--- src/rtl/eth_tx_sequencer_if.sv ---
// Handshake and data bundle between the frame sequencer, the source arbiter,
// the CRC block and the GMII side.
interface eth_tx_sequencer_if;
    logic        start;
    logic        stop;
    logic        busy;
    logic        src_rd;
    logic [7:0]  src_data;
    logic        src_last;
    logic        crc_init;
    logic        crc_calc;
    logic        crc_shift;
    logic [7:0]  crc_byte;
    logic        tx_en;
    logic        tx_er;
    logic [7:0]  tx_data;
    logic [15:0] frm_cnt;
    logic [7:0]  err_cnt;

    // Environment side: arbiter, byte source, CRC block, GMII sink.
    modport master (
        output start, src_data, src_last, crc_byte,
        input  stop, busy, src_rd, crc_init, crc_calc, crc_shift,
               tx_en, tx_er, tx_data, frm_cnt, err_cnt
    );

    // Sequencer side.
    modport slave (
        input  start, src_data, src_last, crc_byte,
        output stop, busy, src_rd, crc_init, crc_calc, crc_shift,
               tx_en, tx_er, tx_data, frm_cnt, err_cnt
    );
endinterface

--- src/rtl/eth_tx_sequencer.sv ---
// Ethernet TX frame sequencer: preamble/SFD, payload streaming, zero pad,
// FCS insertion, inter-frame gap, and good/truncated frame counters.
module eth_tx_sequencer #(
    parameter int IFG_BYTES = 12,
    parameter int MIN_LEN   = 60,
    parameter int MAX_LEN   = 1514
) (
    input  logic                  clk,
    input  logic                  rst_n,
    eth_tx_sequencer_if.slave     bus
);
    localparam int CW = $clog2(IFG_BYTES + 8);
    localparam logic [CW-1:0] PRE_END = CW'(6);
    localparam logic [CW-1:0] FCS_END = CW'(3);
    localparam logic [CW-1:0] IFG_END = CW'(IFG_BYTES - 1);
    localparam logic [10:0]   MIN_B   = 11'(MIN_LEN);
    localparam logic [10:0]   MAX_B   = 11'(MAX_LEN);

    typedef enum logic [3:0] {
        S_IDLE, S_PRE, S_SFD, S_DATA, S_PAD, S_FCS, S_ERR, S_IFG, S_DONE
    } state_t;

    state_t       state, state_nxt;
    logic [CW-1:0] ph_cnt;
    logic [10:0]  byte_cnt;
    logic [7:0]   data_q;
    logic         last_q;
    logic         bad_q;
    logic [15:0]  frm_q;
    logic [7:0]   err_q;

    always_ff @(posedge clk or negedge rst_n) begin
        if (!rst_n) state <= S_IDLE;
        else        state <= state_nxt;
    end

    always_comb begin
        state_nxt = state;
        case (state)
            S_IDLE: if (bus.start) state_nxt = S_PRE;
            S_PRE:  if (ph_cnt == PRE_END) state_nxt = S_SFD;
            S_SFD:  state_nxt = S_DATA;
            S_DATA: begin
                // last_q tags the byte on tx_data now; a clean last at MAX wins over truncation
                if (last_q)                state_nxt = (byte_cnt < MIN_B) ? S_PAD : S_FCS;
                else if (byte_cnt == MAX_B) state_nxt = S_ERR;
            end
            S_PAD:  if (byte_cnt == MIN_B) state_nxt = S_FCS;
            S_FCS:  if (ph_cnt == FCS_END) state_nxt = S_IFG;
            S_ERR:  state_nxt = S_IFG;
            S_IFG:  if (ph_cnt == IFG_END) state_nxt = S_DONE;
            S_DONE: state_nxt = S_IDLE;
            default: state_nxt = S_IDLE;
        endcase
    end

    always_comb begin
        bus.tx_en     = 1'b0;
        bus.tx_er     = 1'b0;
        bus.tx_data   = 8'h00;
        bus.src_rd    = 1'b0;
        bus.crc_init  = 1'b0;
        bus.crc_calc  = 1'b0;
        bus.crc_shift = 1'b0;
        case (state)
            S_PRE: begin
                bus.tx_en   = 1'b1;
                bus.tx_data = 8'h55;
                bus.src_rd  = (ph_cnt == PRE_END);
            end
            S_SFD: begin
                bus.tx_en    = 1'b1;
                bus.tx_data  = 8'hD5;
                bus.crc_init = 1'b1;
                bus.src_rd   = 1'b1;
            end
            S_DATA: begin
                bus.tx_en    = 1'b1;
                bus.tx_data  = data_q;
                bus.crc_calc = 1'b1;
                // reads run two cycles ahead, so the one extra read lands while byte N-1 is shown
                bus.src_rd   = !last_q && (byte_cnt != MAX_B);
            end
            S_PAD: begin
                bus.tx_en    = 1'b1;
                bus.crc_calc = 1'b1;
            end
            S_FCS: begin
                bus.tx_en     = 1'b1;
                bus.tx_data   = bus.crc_byte;
                bus.crc_shift = 1'b1;
            end
            S_ERR: begin
                bus.tx_en = 1'b1;
                bus.tx_er = 1'b1;
            end
            default: ;
        endcase
    end

    assign bus.busy    = (state != S_IDLE);
    assign bus.stop    = (state == S_DONE);
    assign bus.frm_cnt = frm_q;
    assign bus.err_cnt = err_q;

    always_ff @(posedge clk or negedge rst_n) begin
        if (!rst_n) begin
            ph_cnt   <= '0;
            byte_cnt <= '0;
            data_q   <= '0;
            last_q   <= 1'b0;
            bad_q    <= 1'b0;
            frm_q    <= '0;
            err_q    <= '0;
        end else begin
            data_q <= bus.src_data;
            last_q <= bus.src_last;
            ph_cnt <= (state_nxt != state) ? '0 : ph_cnt + 1'b1;
            if (state == S_SFD)
                byte_cnt <= 11'd1;
            else if (state == S_DATA || state == S_PAD)
                byte_cnt <= byte_cnt + 11'd1;
            if (state == S_IDLE)     bad_q <= 1'b0;
            else if (state == S_ERR) bad_q <= 1'b1;
            if (state == S_ERR && err_q != 8'hFF) err_q <= err_q + 8'd1;
            if (state == S_DONE && !bad_q)        frm_q <= frm_q + 16'd1;
        end
    end
endmodule

--- src/flat_wrapper.sv ---
// flat-port wrapper written by rule: the top's interface ports become plain ports
module eth_tx_sequencer_flat 
#(
    parameter int IFG_BYTES = 12,
    parameter int MIN_LEN   = 60,
    parameter int MAX_LEN   = 1514
)
  (clk, rst_n, bus_start, bus_src_data, bus_src_last, bus_crc_byte, bus_stop, bus_busy, bus_src_rd, bus_crc_init, bus_crc_calc, bus_crc_shift, bus_tx_en, bus_tx_er, bus_tx_data, bus_frm_cnt, bus_err_cnt);
  eth_tx_sequencer_if bus_i ();
  input  logic clk;
  input  logic rst_n;
  input wire logic [$bits(bus_i.start)-1:0] bus_start;
  input wire logic [$bits(bus_i.src_data)-1:0] bus_src_data;
  input wire logic [$bits(bus_i.src_last)-1:0] bus_src_last;
  input wire logic [$bits(bus_i.crc_byte)-1:0] bus_crc_byte;
  output wire logic [$bits(bus_i.stop)-1:0] bus_stop;
  output wire logic [$bits(bus_i.busy)-1:0] bus_busy;
  output wire logic [$bits(bus_i.src_rd)-1:0] bus_src_rd;
  output wire logic [$bits(bus_i.crc_init)-1:0] bus_crc_init;
  output wire logic [$bits(bus_i.crc_calc)-1:0] bus_crc_calc;
  output wire logic [$bits(bus_i.crc_shift)-1:0] bus_crc_shift;
  output wire logic [$bits(bus_i.tx_en)-1:0] bus_tx_en;
  output wire logic [$bits(bus_i.tx_er)-1:0] bus_tx_er;
  output wire logic [$bits(bus_i.tx_data)-1:0] bus_tx_data;
  output wire logic [$bits(bus_i.frm_cnt)-1:0] bus_frm_cnt;
  output wire logic [$bits(bus_i.err_cnt)-1:0] bus_err_cnt;
  assign bus_i.start = bus_start;
  assign bus_i.src_data = bus_src_data;
  assign bus_i.src_last = bus_src_last;
  assign bus_i.crc_byte = bus_crc_byte;
  assign bus_stop = bus_i.stop;
  assign bus_busy = bus_i.busy;
  assign bus_src_rd = bus_i.src_rd;
  assign bus_crc_init = bus_i.crc_init;
  assign bus_crc_calc = bus_i.crc_calc;
  assign bus_crc_shift = bus_i.crc_shift;
  assign bus_tx_en = bus_i.tx_en;
  assign bus_tx_er = bus_i.tx_er;
  assign bus_tx_data = bus_i.tx_data;
  assign bus_frm_cnt = bus_i.frm_cnt;
  assign bus_err_cnt = bus_i.err_cnt;
  eth_tx_sequencer #(.IFG_BYTES(IFG_BYTES), .MIN_LEN(MIN_LEN), .MAX_LEN(MAX_LEN)) u_core (.clk(clk), .rst_n(rst_n), .bus(bus_i));
endmodule
--- config.mk ---
export PLATFORM = ihp-sg13g2
export DESIGN_NAME = eth_tx_sequencer_flat
export DESIGN_NICKNAME = d
export VERILOG_FILES = /design/src/rtl/eth_tx_sequencer_if.sv /design/src/rtl/eth_tx_sequencer.sv /design/src/flat_wrapper.sv
export SDC_FILE = /design/constraint.sdc
export NUM_CORES = 1
export LEC_CHECK = 0
export BUFFER_PORTS_ARGS = -buffer_cell sg13g2_buf_2
export CAP_MARGIN = 20
export CORE_AREA = 20 20 115 118
export CTS_BUF_LIST = sg13g2_buf_8
export DETAILED_ROUTE_END_ITERATION = 12
export DIE_AREA = 0 0 135 138
export GPL_ROUTABILITY_DRIVEN = 0
export PLACE_DENSITY = 0.88
export SLEW_MARGIN = 20
export SYNTH_ARGS = -nofsm -noshare
export SYNTH_HDL_FRONTEND = slang
export SYNTH_SLANG_ARGS = --single-unit
--- constraint.sdc ---
create_clock -name clk -period 1.5 [get_ports clk]
set_clock_uncertainty 0.15 [all_clocks]
set_input_delay 0 -clock clk [delete_from_list [all_inputs] [get_ports clk]]
set_output_delay 0 -clock clk [all_outputs]
set_load 0.005 [all_outputs]
==> flow_metrics.py, run 1 <==
metrics = {
    "logic_synthesis": {
        "syn-num-nets": 298,
        "yosys.area.top_type": "dfrbpq_1",
        "yosys-top-cells-count": "dfrbpq_1, nor2_1, xnor2_1",
        "yosysTopAreaCellShare": 0.542,
        "synth_seq_area_share": 0.542,
        "synthesis.area_sq_um": 4880,
        "synth_area_leaders": "dfrbpq_1, xnor2_1, nor2_1, nand2_1, nor4_1",
        "ys_seq_elements": 54,
        "ys_types": 33,
        "yosysWarnings": 1,
        "ys.flop_type": "dfrbpq_1",
        "netlist_instances": 278,
        "yosysMostFrequentCell": "dfrbpq_1",
        "syn_area_per_cell_sq_um": 17.5,
    },
    "worst_setup_path": {
        "cp_slowest_stage_delay_ns": 0.21,
        "path_class": "reg -> reg",
        "crit_chain": "buf_1, buf_1, nand2b_1, nor3_1, o21ai_1, a21oi_1, nor4_1",
        "crit_top_cell": "buf_1",
        "cp_data_required_time_ns": 1.40,
        "crit_fanout": 6,
        "crit_arrival_ns": 1.31,
        "cp_slowest_cell": "dfrbpq_1",
        "end_kind": "flip-flop",
        "crit_path_start_kind": "flip-flop",
    },
    "drt": {
        "remaining_drc_errors": 0,
        "routed_wl_um": 9450,
        "drt-metal2-wl_um": 5560,
        "drtAntennaViolNets": 0,
        "top_layer": "Metal4",
        "wl_per_cell_um": 24.9,
        "viasPerCell": 6.01,
        "drtIter0Drc": 125,
        "wl_metal3_um": 3640,
        "drt-pass1-iter-count": 4,
        "wl_metal4_um": 251,
        "via_count": 2279,
    },
    "die": {
        "die_x_um": 135,
        "ios": 60,
        "initial_core_util": 0.546,
        "tap_cells": 0,
        "placement_rows": 25,
        "core_sq_um": 8940,
        "die_h_um": 138,
        "dieArea_sq_um": 18600,
    },
    "hold_path": {
        "hold_path.class": "in -> async",
    },
    "clocking": {
        "clk_pin_slew_ns": 0.03,
        "cts_tree": "done",
        "clock-sinks": 54,
        "cts_buffers": 9,
        "cts.path.max_buffers": 2,
        "clk-insertion-delay-late_ns": 0.17,
        "root_buffer": "buf_8",
        "htree_levels": 3,
        "cts_setup_buffers": 0,
    },
    "final_layout": {
        "drive_above_1_share": 0.201,
        "area_delta_synth_final_pct": 21.8,
        "nNetsFinal": 399,
        "final_cell_area_sq_um": 5940,
        "num_antenna_cells": 0,
    },
    "placed_design": {
        "numPortBuffers": 59,
        "placed_cell_area_sq_um": 5560,
        "dp_hpwl_um": 7470,
    },
    "global_route": {
        "grt_pass1_wl_um": 14900,
        "antenna_found_initial": 0,
        "track_usage": 0.0709,
        "globalRouteOverflowTotal": 0,
        "grt_pass1_vias": 2313,
        "grt_max_degree": 9,
    },
    "timing": {
        "fin_crit_ns": 1.41,
        "finalHoldViolations": 0,
        "rsz0062_at_grt": "false",
        "fmax_ghz": 0.709,
        "tns_ns": 0,
        "post-route-period-util": 0.940,
        "drv_slew": 0,
        "tightest_slew_ns": 0.245,
        "drv_fanout": 0,
        "max_slew_margin": 0.902,
        "setup_viol": 0,
    },
    "pwr": {
        "peakVddDrop_mv": 7.96,
        "p_leak_uw": 0.224,
        "power.density_nw_per_um2": 747,
    },
    "run_status": {
        "status": "complete, no violations",
    },
    "job": {
        "maxCapViolations": 0,
    },
}
## report_power, final
part	internal (uW)	total, uW	switching, uW
logic	545	1220	670
clock network	446	785	339
registers	2270	2440	172
total	3260	4440	1180
## cell families (layout without fill, tap and decap cells)
logic type                Yosys count  count (layout)  synth area share
AOI/OAI and AO/OA                  33              33            0.0662
DFF                                54              54             0.542
muxes                               2               2           0.00744
buffers and inverters              23             124            0.0320
xor gates and xnor gates           34              34             0.101
and+or+nand+nor                   132             132             0.251
## flip-flops by register name, indices dropped and copies added, names as in the netlist
signal and flops:
u_core.byte_cnt 11, u_core.last_q 1, u_core.data_q 8, u_core.state 4
u_core.bus.err_cnt 8, u_core.ph_cnt 5, u_core.bus.frm_cnt 16, u_core.bad_q 1
## path summary, 6_finish.rpt
| check | from | end | slack (ns) | depth (start not counted) |
|---|---|---|---|---|
| setup / recovery | u_core.state[0] | u_core.ph_cnt[2] | 0.09 | 7 |
| hold / removal | rst_n | u_core.bus.frm_cnt[7] | 0.04 | 2 |
| setup reg to reg | u_core.state[0] | u_core.ph_cnt[2] | 0.09 | 7 |
| hold reg to reg | u_core.bus.frm_cnt[15] | u_core.bus.frm_cnt[15] | 0.13 | 1 |
| max in group asynchronous | rst_n | u_core.byte_cnt[2] | 0.85 | 3 |
| min in group clk | bus_crc_byte[5] | bus_tx_data[5] | 0.06 | 4 |
## metrics by stage
step	hold WS (ns)	setup WS (ns)	total power [uW]	utilization	std cells
2_1_floorplan	-0.118	0.223	3140	-	278
3_3_place_gp	-0.0586	0.133	3580	0.622	359
3_5_place_dp	-0.0582	0.116	3640	0.622	359
4_1_cts	0.0414	0.114	4440	0.664	379
5_1_grt	0.0581	0.00168	4630	0.665	379
6_report	0.0427	0.0893	4440	0.665	379
## worst max-delay path: cells and delay by family (launching register included)
kind	cells	cell delay, ns
simple gates	3	0.32
buf+inv	2	0.30
compound gates	2	0.30
flops	1	0.21
## cell type report
| type | instances | area (sq um) |
|---|---|---|
| Inverter | 14 | 78.0 |
| Fill cell | 423 | 3000 |
| Multi-Input combinational cell | 201 | 2090 |
| Clock buffer | 9 | 212 |
| Timing Repair Buffer | 99 | 907 |
| Sequential cell | 54 | 2650 |
| Clock inverter | 2 | 10.9 |
## layout by cell type, fill, tap and decap left out, types with 4 or more instances in the layout
| master | Yosys | routed |
|---|---|---|
| nand3_1 | 15 | 15 |
| nor2b_1 | 4 | 4 |
| nor3_1 | 11 | 11 |
| o21ai_1 | 13 | 13 |
| nand2_1 | 23 | 23 |
| nand2b_1 | 10 | 10 |
| dlygate4sd3_1 | 0 | 9 |
| dfrbpq_1 | 54 | 54 |
| nor4_1 | 14 | 13 |
| inv_1 | 13 | 15 |
| buf_2 | 3 | 59 |
| xor2_1 | 9 | 9 |
| buf_1 | 5 | 31 |
| nand4_1 | 7 | 7 |
| buf_8 | 0 | 9 |
| and2_1 | 4 | 4 |
| nor2_1 | 28 | 28 |
| a21oi_1 | 13 | 13 |
| xnor2_1 | 25 | 25 |
## what timing repair did
action,4_1_cts,5_1_grt
resized for setup,0,1
setup endpoints to repair,0,1
hold buffers,9,0
hold endpoints to repair,9,0
## routing by layer
layer   vias to the layer above  GRT usage
Metal1                     1204          -
Metal3                       62     0.0976
Metal5                        -          0
Metal4                        0          0
Metal2                     1013      0.197
(Power assumes the default switching activity.)
==> inputs of run 2 (changes only) <==
- ABC_AREA: default -> 1
- CORE_AREA: 20 20 115 118 -> 20 20 112 115
- DIE_AREA: 0 0 135 138 -> 0 0 132 135
- PLACE_DENSITY: 0.88 -> 0.89
==> flow_metrics.py, run 2 <==
metrics = {
    "final_layout": {
        "area_delta_synth_final_pct": 32.8,
        "final_util": 0.733,
        "num_antenna_cells": 0,
        "nNetsFinal": 447,
        "largest_reg_flops": 16,
        "nFillCells": 351,
        "drive_above_1_share": 0.236,
        "final_cell_mix": "buf_2, inv_1, buf_1",
        "layout_commonest_cell": "buf_2",
        "final_cell_area_sq_um": 6100,
        "final_cell_count_no_fill": 432,
    },
    "die": {
        "die_x_um": 132,
        "initial_core_util": 0.552,
        "ios": 60,
        "tap_cells": 0,
        "die_h_um": 135,
        "core_sq_um": 8320,
        "placement_rows": 24,
        "dieArea_sq_um": 17800,
    },
    "worst_setup_path": {
        "path_class": "reg -> reg",
        "crit_path_start_kind": "flip-flop",
        "end_kind": "flip-flop",
        "crit_path_start": "u_core.state[3]",
        "cp_data_required_time_ns": 1.40,
        "critical_path_buf_inv_count": 2,
        "crit_fanout": 3,
        "critPathTopFamily": "simple AND/OR/NAND/NOR gates",
        "crit_arrival_ns": 1.57,
        "cp_slowest_cell": "nand3b_1",
        "crit_chain": "inv_4, nor2_2, nand3_1, nor2b_2, nand3_1, nand3b_1, nor2_2, nand3_1, buf_2, nor2_2, xnor2_1",
        "r2r_start": "u_core.state[3]",
        "r2r_slack_ns": -0.17,
        "cp_slowest_stage_delay_ns": 0.22,
    },
    "logic_synthesis": {
        "synth-compound-area-share": 0.0700,
        "yosysTopAreaCellShare": 0.576,
        "synthesis.area_sq_um": 4590,
        "synth_comb_area_leader": "simple AND/OR/NAND/NOR gates",
        "synth-xor-area-share": 0.0569,
        "muxShareOfSynthArea": 0,
        "ys.flop_type": "dfrbpq_1",
        "syn_area_per_cell_sq_um": 16.1,
        "netlist_instances": 286,
        "synth_seq_area_share": 0.576,
        "synth-simple-area-share": 0.235,
        "ys_types": 21,
        "synth_area_leaders": "dfrbpq_1, inv_1, nor3_1, nor2_1, o21ai_1",
        "syn-num-nets": 306,
        "yosys-top-cells-count": "dfrbpq_1, inv_1, nor2_1",
        "yosysMostFrequentCell": "dfrbpq_1",
        "yosys.area.top_type": "dfrbpq_1",
        "ys_seq_elements": 54,
        "yosysWarnings": 1,
    },
    "clocking": {
        "cts_tree": "done",
        "clock-sinks": 54,
        "htree_levels": 3,
        "cts.path.max_buffers": 2,
        "clk_pin_slew_ns": 0.03,
        "root_buffer": "buf_8",
        "cts_buffers": 9,
        "clk-insertion-delay-late_ns": 0.17,
    },
    "global_route": {
        "antenna_found_initial": 0,
        "globalRouteOverflowTotal": 0,
        "track_usage": 0.0796,
        "grt_max_degree": 9,
        "grt_pass1_wl_um": 15700,
        "grt_pass1_vias": 2407,
    },
    "timing": {
        "rsz0062_at_grt": "true",
        "fin_crit_ns": 1.67,
        "post-route-period-util": 1.11,
        "tightest_slew_ns": 0.223,
        "setup_slack_ns": -0.171,
        "tns_ns": -0.623,
        "fmax_ghz": 0.598,
        "max_slew_margin": 0.911,
        "finalHoldViolations": 0,
        "drv_fanout": 0,
        "drv_slew": 0,
        "setup_viol": 7,
    },
    "drt": {
        "drt-pass1-iter-count": 4,
        "via_count": 2571,
        "drtAntennaViolNets": 0,
        "viasPerCell": 5.95,
        "wl_per_cell_um": 24.8,
        "routed_wl_um": 10700,
        "remaining_drc_errors": 0,
        "drtIter0Drc": 185,
    },
    "placed_design": {
        "placed_cell_area_sq_um": 5410,
        "dp_hpwl_um": 7330,
        "numPortBuffers": 59,
        "dp_cells": 383,
    },
    "pwr": {
        "p_leak_uw": 0.184,
        "peakVddDrop_mv": 7.06,
        "power.density_nw_per_um2": 680,
    },
    "run_status": {
        "status": "finished with violations",
        "violations": "negative setup slack",
    },
    "hold_path": {
        "worstHoldStart": "bus_crc_byte[1]",
        "hold_path.class": "in -> out",
    },
    "job": {
        "maxCapViolations": 0,
    },
}
-- run 2: cell types whose count changed after synthesis, sizes merged, moves of 7 or more --
cell | previous run | this run
inv | 14 | 51
nand2b | 11 | 4
nor2 | 28 | 35
xnor2 | 25 | 14
o21ai | 13 | 24
nor3 | 12 | 30
buf | 9 | 1
nor4 | 16 | 3
-- run 2: stage by stage --
step                setup slack [ns]  power [uW]  hold slack [ns]
floorplan                    -0.0336        2820           -0.118
global route                  -0.272        4320           0.0861
CTS                         -0.00599        4090           0.0603
global placement              0.0239        3220          -0.0587
finish                        -0.171        4150           0.0716
detailed placement            -0.112        3260          -0.0590
-- run 2: power breakdown --
group,internal (uW),switching [uW]
clock network,456,355
logic,401,548
registers,2260,124
total,3120,1030
-- run 2: area by class of cell --
type                       instances  area (sq um)  share of cell area
clock inverter                     7          38.1             0.00625
sequential                        54          2650               0.435
clock buffer                       9           212              0.0348
inverter                          51           285              0.0467
multi-input combinational        180          1750               0.287
timing repair buffer             131          1160               0.190
-- run 2: cells by family (layout without fill, tap and decap cells) --
kind of cell | after synthesis | count (layout)
simple gates | 127 | 127
flops | 54 | 54
buf+inv | 52 | 198
compound gates | 35 | 35
xor+xnor | 18 | 18
-- run 2: worst register-to-register path, delay by kind of cell, from the launching register on --
kind,cells,stage delay (ns)
xor gates and xnor gates,1,0.08
buffers and inverters,2,0.15
and+or+nand+nor,8,0.95
DFF,1,0.21
-- run 2: path summary, 6_finish.rpt --
| path | to | cells past startpoint |
|---|---|---|
| setup / recovery | u_core.bus.frm_cnt[12] | 11 |
| hold / removal | bus_tx_data[1] | 4 |
| max in group asynchronous | u_core.byte_cnt[8] | 4 |
| setup reg to reg | u_core.bus.frm_cnt[12] | 11 |
| hold reg to reg | u_core.byte_cnt[10] | 1 |
| min in group asynchronous | u_core.bus.err_cnt[4] | 2 |
-- run 2: repair_timing --
action	4_1_cts	5_1_grt
endpoints found under the setup margin	6	27
pin swaps	5	8
setup buffers	19	7
resized for setup	7	19
hold buffers	10	0
endpoints found under the hold margin	11	0
-- run 2: layer usage --
| metal | track usage | share of wire | wire length [um] |
|---|---|---|---|
| Metal2 | 0.224 | 0.55 | 5910 |
| Metal3 | 0.111 | 0.38 | 4040 |
| Metal4 | 0 | 0.072 | 776 |
| Metal5 | 0 | 0 | 0 |
==> inputs of run 3 (changes only) <==
--- a/config.mk
+++ b/config.mk
@@ -15,4 +15,5 @@
 export GPL_ROUTABILITY_DRIVEN = 0
 export PLACE_DENSITY = 0.89
+export RECOVER_POWER = 25
 export SLEW_MARGIN = 20
 export SYNTH_ARGS = -nofsm -noshare
==> constraint.sdc (replaced) <==
create_clock -name clk -period 1.5 [get_ports clk]
set_clock_uncertainty 0.15 [all_clocks]
set_input_delay 0 -clock clk [delete_from_list [all_inputs] [get_ports clk]]
set_output_delay 0 -clock clk [all_outputs]
set_load 0.05 [all_outputs]
==> flow_metrics.py, run 3 (synthesized netlist as in run 2, its figures left out) <==
metrics = {
    "global_route": {
        "globalRouteOverflowTotal": 0,
        "track_usage": 0.0772,
        "antenna_found_initial": 0,
        "grt_pass1_wl_um": 15000,
        "grt_max_degree": 9,
        "grt_pass1_vias": 2357,
    },
    "final_layout": {
        "drive_above_1_share": 0.195,
        "final_cell_count_no_fill": 425,
        "largest_reg_flops": 16,
        "layout.area.seq_sq_um": 2660,
        "nFillCells": 356,
        "num_antenna_cells": 0,
        "final_cell_mix": "buf_1, inv_1, dfrbpq_1",
        "multi_input_area_sq_um": 1760,
        "layout_commonest_cell": "buf_1",
        "final_util": 0.726,
        "nNetsFinal": 440,
        "final_cell_area_sq_um": 6030,
        "area_delta_synth_final_pct": 31.5,
    },
    "die": {
        "initial_core_util": 0.552,
        "die_h_um": 135,
        "dieArea_sq_um": 17800,
        "core_sq_um": 8320,
        "die_x_um": 132,
        "ios": 60,
        "placement_rows": 24,
        "tap_cells": 0,
    },
    "timing": {
        "drv_slew": 0,
        "max_slew_margin": 0.900,
        "drv_fanout": 0,
        "fmax_ghz": 0.647,
        "setup_slack_ns": -0.0464,
        "fin_crit_ns": 1.55,
        "setup_viol": 2,
        "rsz0062_at_grt": "true",
        "finalHoldViolations": 0,
        "post-route-period-util": 1.03,
        "tightest_slew_ns": 0.250,
    },
    "clocking": {
        "clk_pin_slew_ns": 0.03,
        "clock-sinks": 54,
        "root_buffer": "buf_8",
        "htree_levels": 3,
        "cts_tree": "done",
        "cts.path.max_buffers": 2,
        "clk-insertion-delay-late_ns": 0.18,
        "cts_buffers": 9,
    },
    "placed_design": {
        "dp_cells": 373,
        "placed_cell_area_sq_um": 5370,
        "dp_hpwl_um": 7180,
        "numPortBuffers": 59,
        "dp_slack_ns": -0.0734,
    },
    "drt": {
        "wl_per_cell_um": 24.3,
        "viasPerCell": 5.81,
        "drtIter0Drc": 128,
        "drt-pass1-iter-count": 4,
        "routed_wl_um": 10300,
        "via_count": 2470,
        "drtAntennaViolNets": 0,
        "remaining_drc_errors": 0,
    },
    "worst_setup_path": {
        "crit_arrival_ns": 1.45,
        "ff2ff_path_depth": 9,
        "crit_path_start_kind": "flip-flop",
        "crit_fanout": 4,
        "path_class": "reg -> reg",
        "end_kind": "flip-flop",
        "cp_data_required_time_ns": 1.41,
    },
    "pwr": {
        "seq_power_share": 0.532,
        "sw_frac_of_total": 0.306,
        "peakVddDrop_mv": 7.25,
        "p_clk_frac": 0.185,
        "internal-power_uw": 3110,
        "power.density_nw_per_um2": 742,
        "power_switching_uw": 1370,
        "p_leak_uw": 0.185,
        "p_comb_frac": 0.283,
    },
    "hold_path": {
        "min_path_cells": 4,
        "hold_path.class": "in -> out",
    },
    "run_status": {
        "status": "finished with violations",
        "violations": "negative setup slack",
    },
    "job": {
        "maxCapViolations": 0,
    },
}
[run 3: final cells by class]
| type | instances | share of cell area |
|---|---|---|
| multi-input cells | 180 | 0.292 |
| flip-flops and latches | 54 | 0.441 |
| inverters | 51 | 0.0478 |
| clock buffers | 9 | 0.0352 |
| repair buffers | 124 | 0.178 |
| clock inverters | 7 | 0.00631 |
[run 3: through the flow]
step | hold WS, ns | power [uW] | setup TNS (ns)
2_1_floorplan | -0.118 | 3170 | -0.308
3_3_place_gp | -0.0585 | 3520 | -0.0740
3_5_place_dp | -0.0588 | 3560 | -0.284
4_1_cts | 0.127 | 4400 | -0.000887
5_1_grt | 0.122 | 4660 | -0.729
6_report | 0.129 | 4480 | -0.0780
[run 3: power groups by stage]
stage               logic (uW)  registers, uW  clock network, uW
global placement          1140           2380                  0
detailed placement        1160           2390                  0
CTS                       1190           2380                824
finish                    1270           2380                829
floorplan                  740           2430                  0
global route              1360           2400                898
[run 3: repair_timing]
| item | in CTS | in global routing |
|---|---|---|
| resized for setup | 3 | 20 |
| setup buffers | 12 | 18 |
| endpoints found under the hold margin | 14 | 0 |
| pin swaps | 1 | 10 |
| cloned | 0 | 0 |
| hold buffers | 11 | 0 |
| setup endpoints to repair | 6 | 23 |
[run 3: path summary, 6_finish.rpt]
path	from	end	slack, ns
setup / recovery	u_core.state[1]	u_core.bus.frm_cnt[11]	-0.05
hold / removal	bus_crc_byte[3]	bus_tx_data[3]	0.13
setup reg to reg	u_core.state[1]	u_core.bus.frm_cnt[11]	-0.05
hold reg to reg	u_core.byte_cnt[10]	u_core.byte_cnt[10]	0.14
max in group asynchronous	rst_n	u_core.ph_cnt[0]	0.31
min in group asynchronous	rst_n	u_core.bus.frm_cnt[3]	0.35
[run 3: worst max-delay path, cell delays in order (launching register included)]
cell	delay, ns
dfrbpq_2	0.20
nor2_2	0.07
nand3_1	0.15
nor2b_2	0.10
nand3_1	0.12
nand3b_1	0.17
nor2_2	0.12
nand3_1	0.14
buf_2	0.12
xnor2_1	0.09
[run 3: layer usage]
layer   track usage  up-vias  routed length, um
Metal1            -     1236                  -
Metal2        0.214     1132               5640
Metal3        0.110      102               4150
Metal4            0        0                558
Metal5            0        -                  0
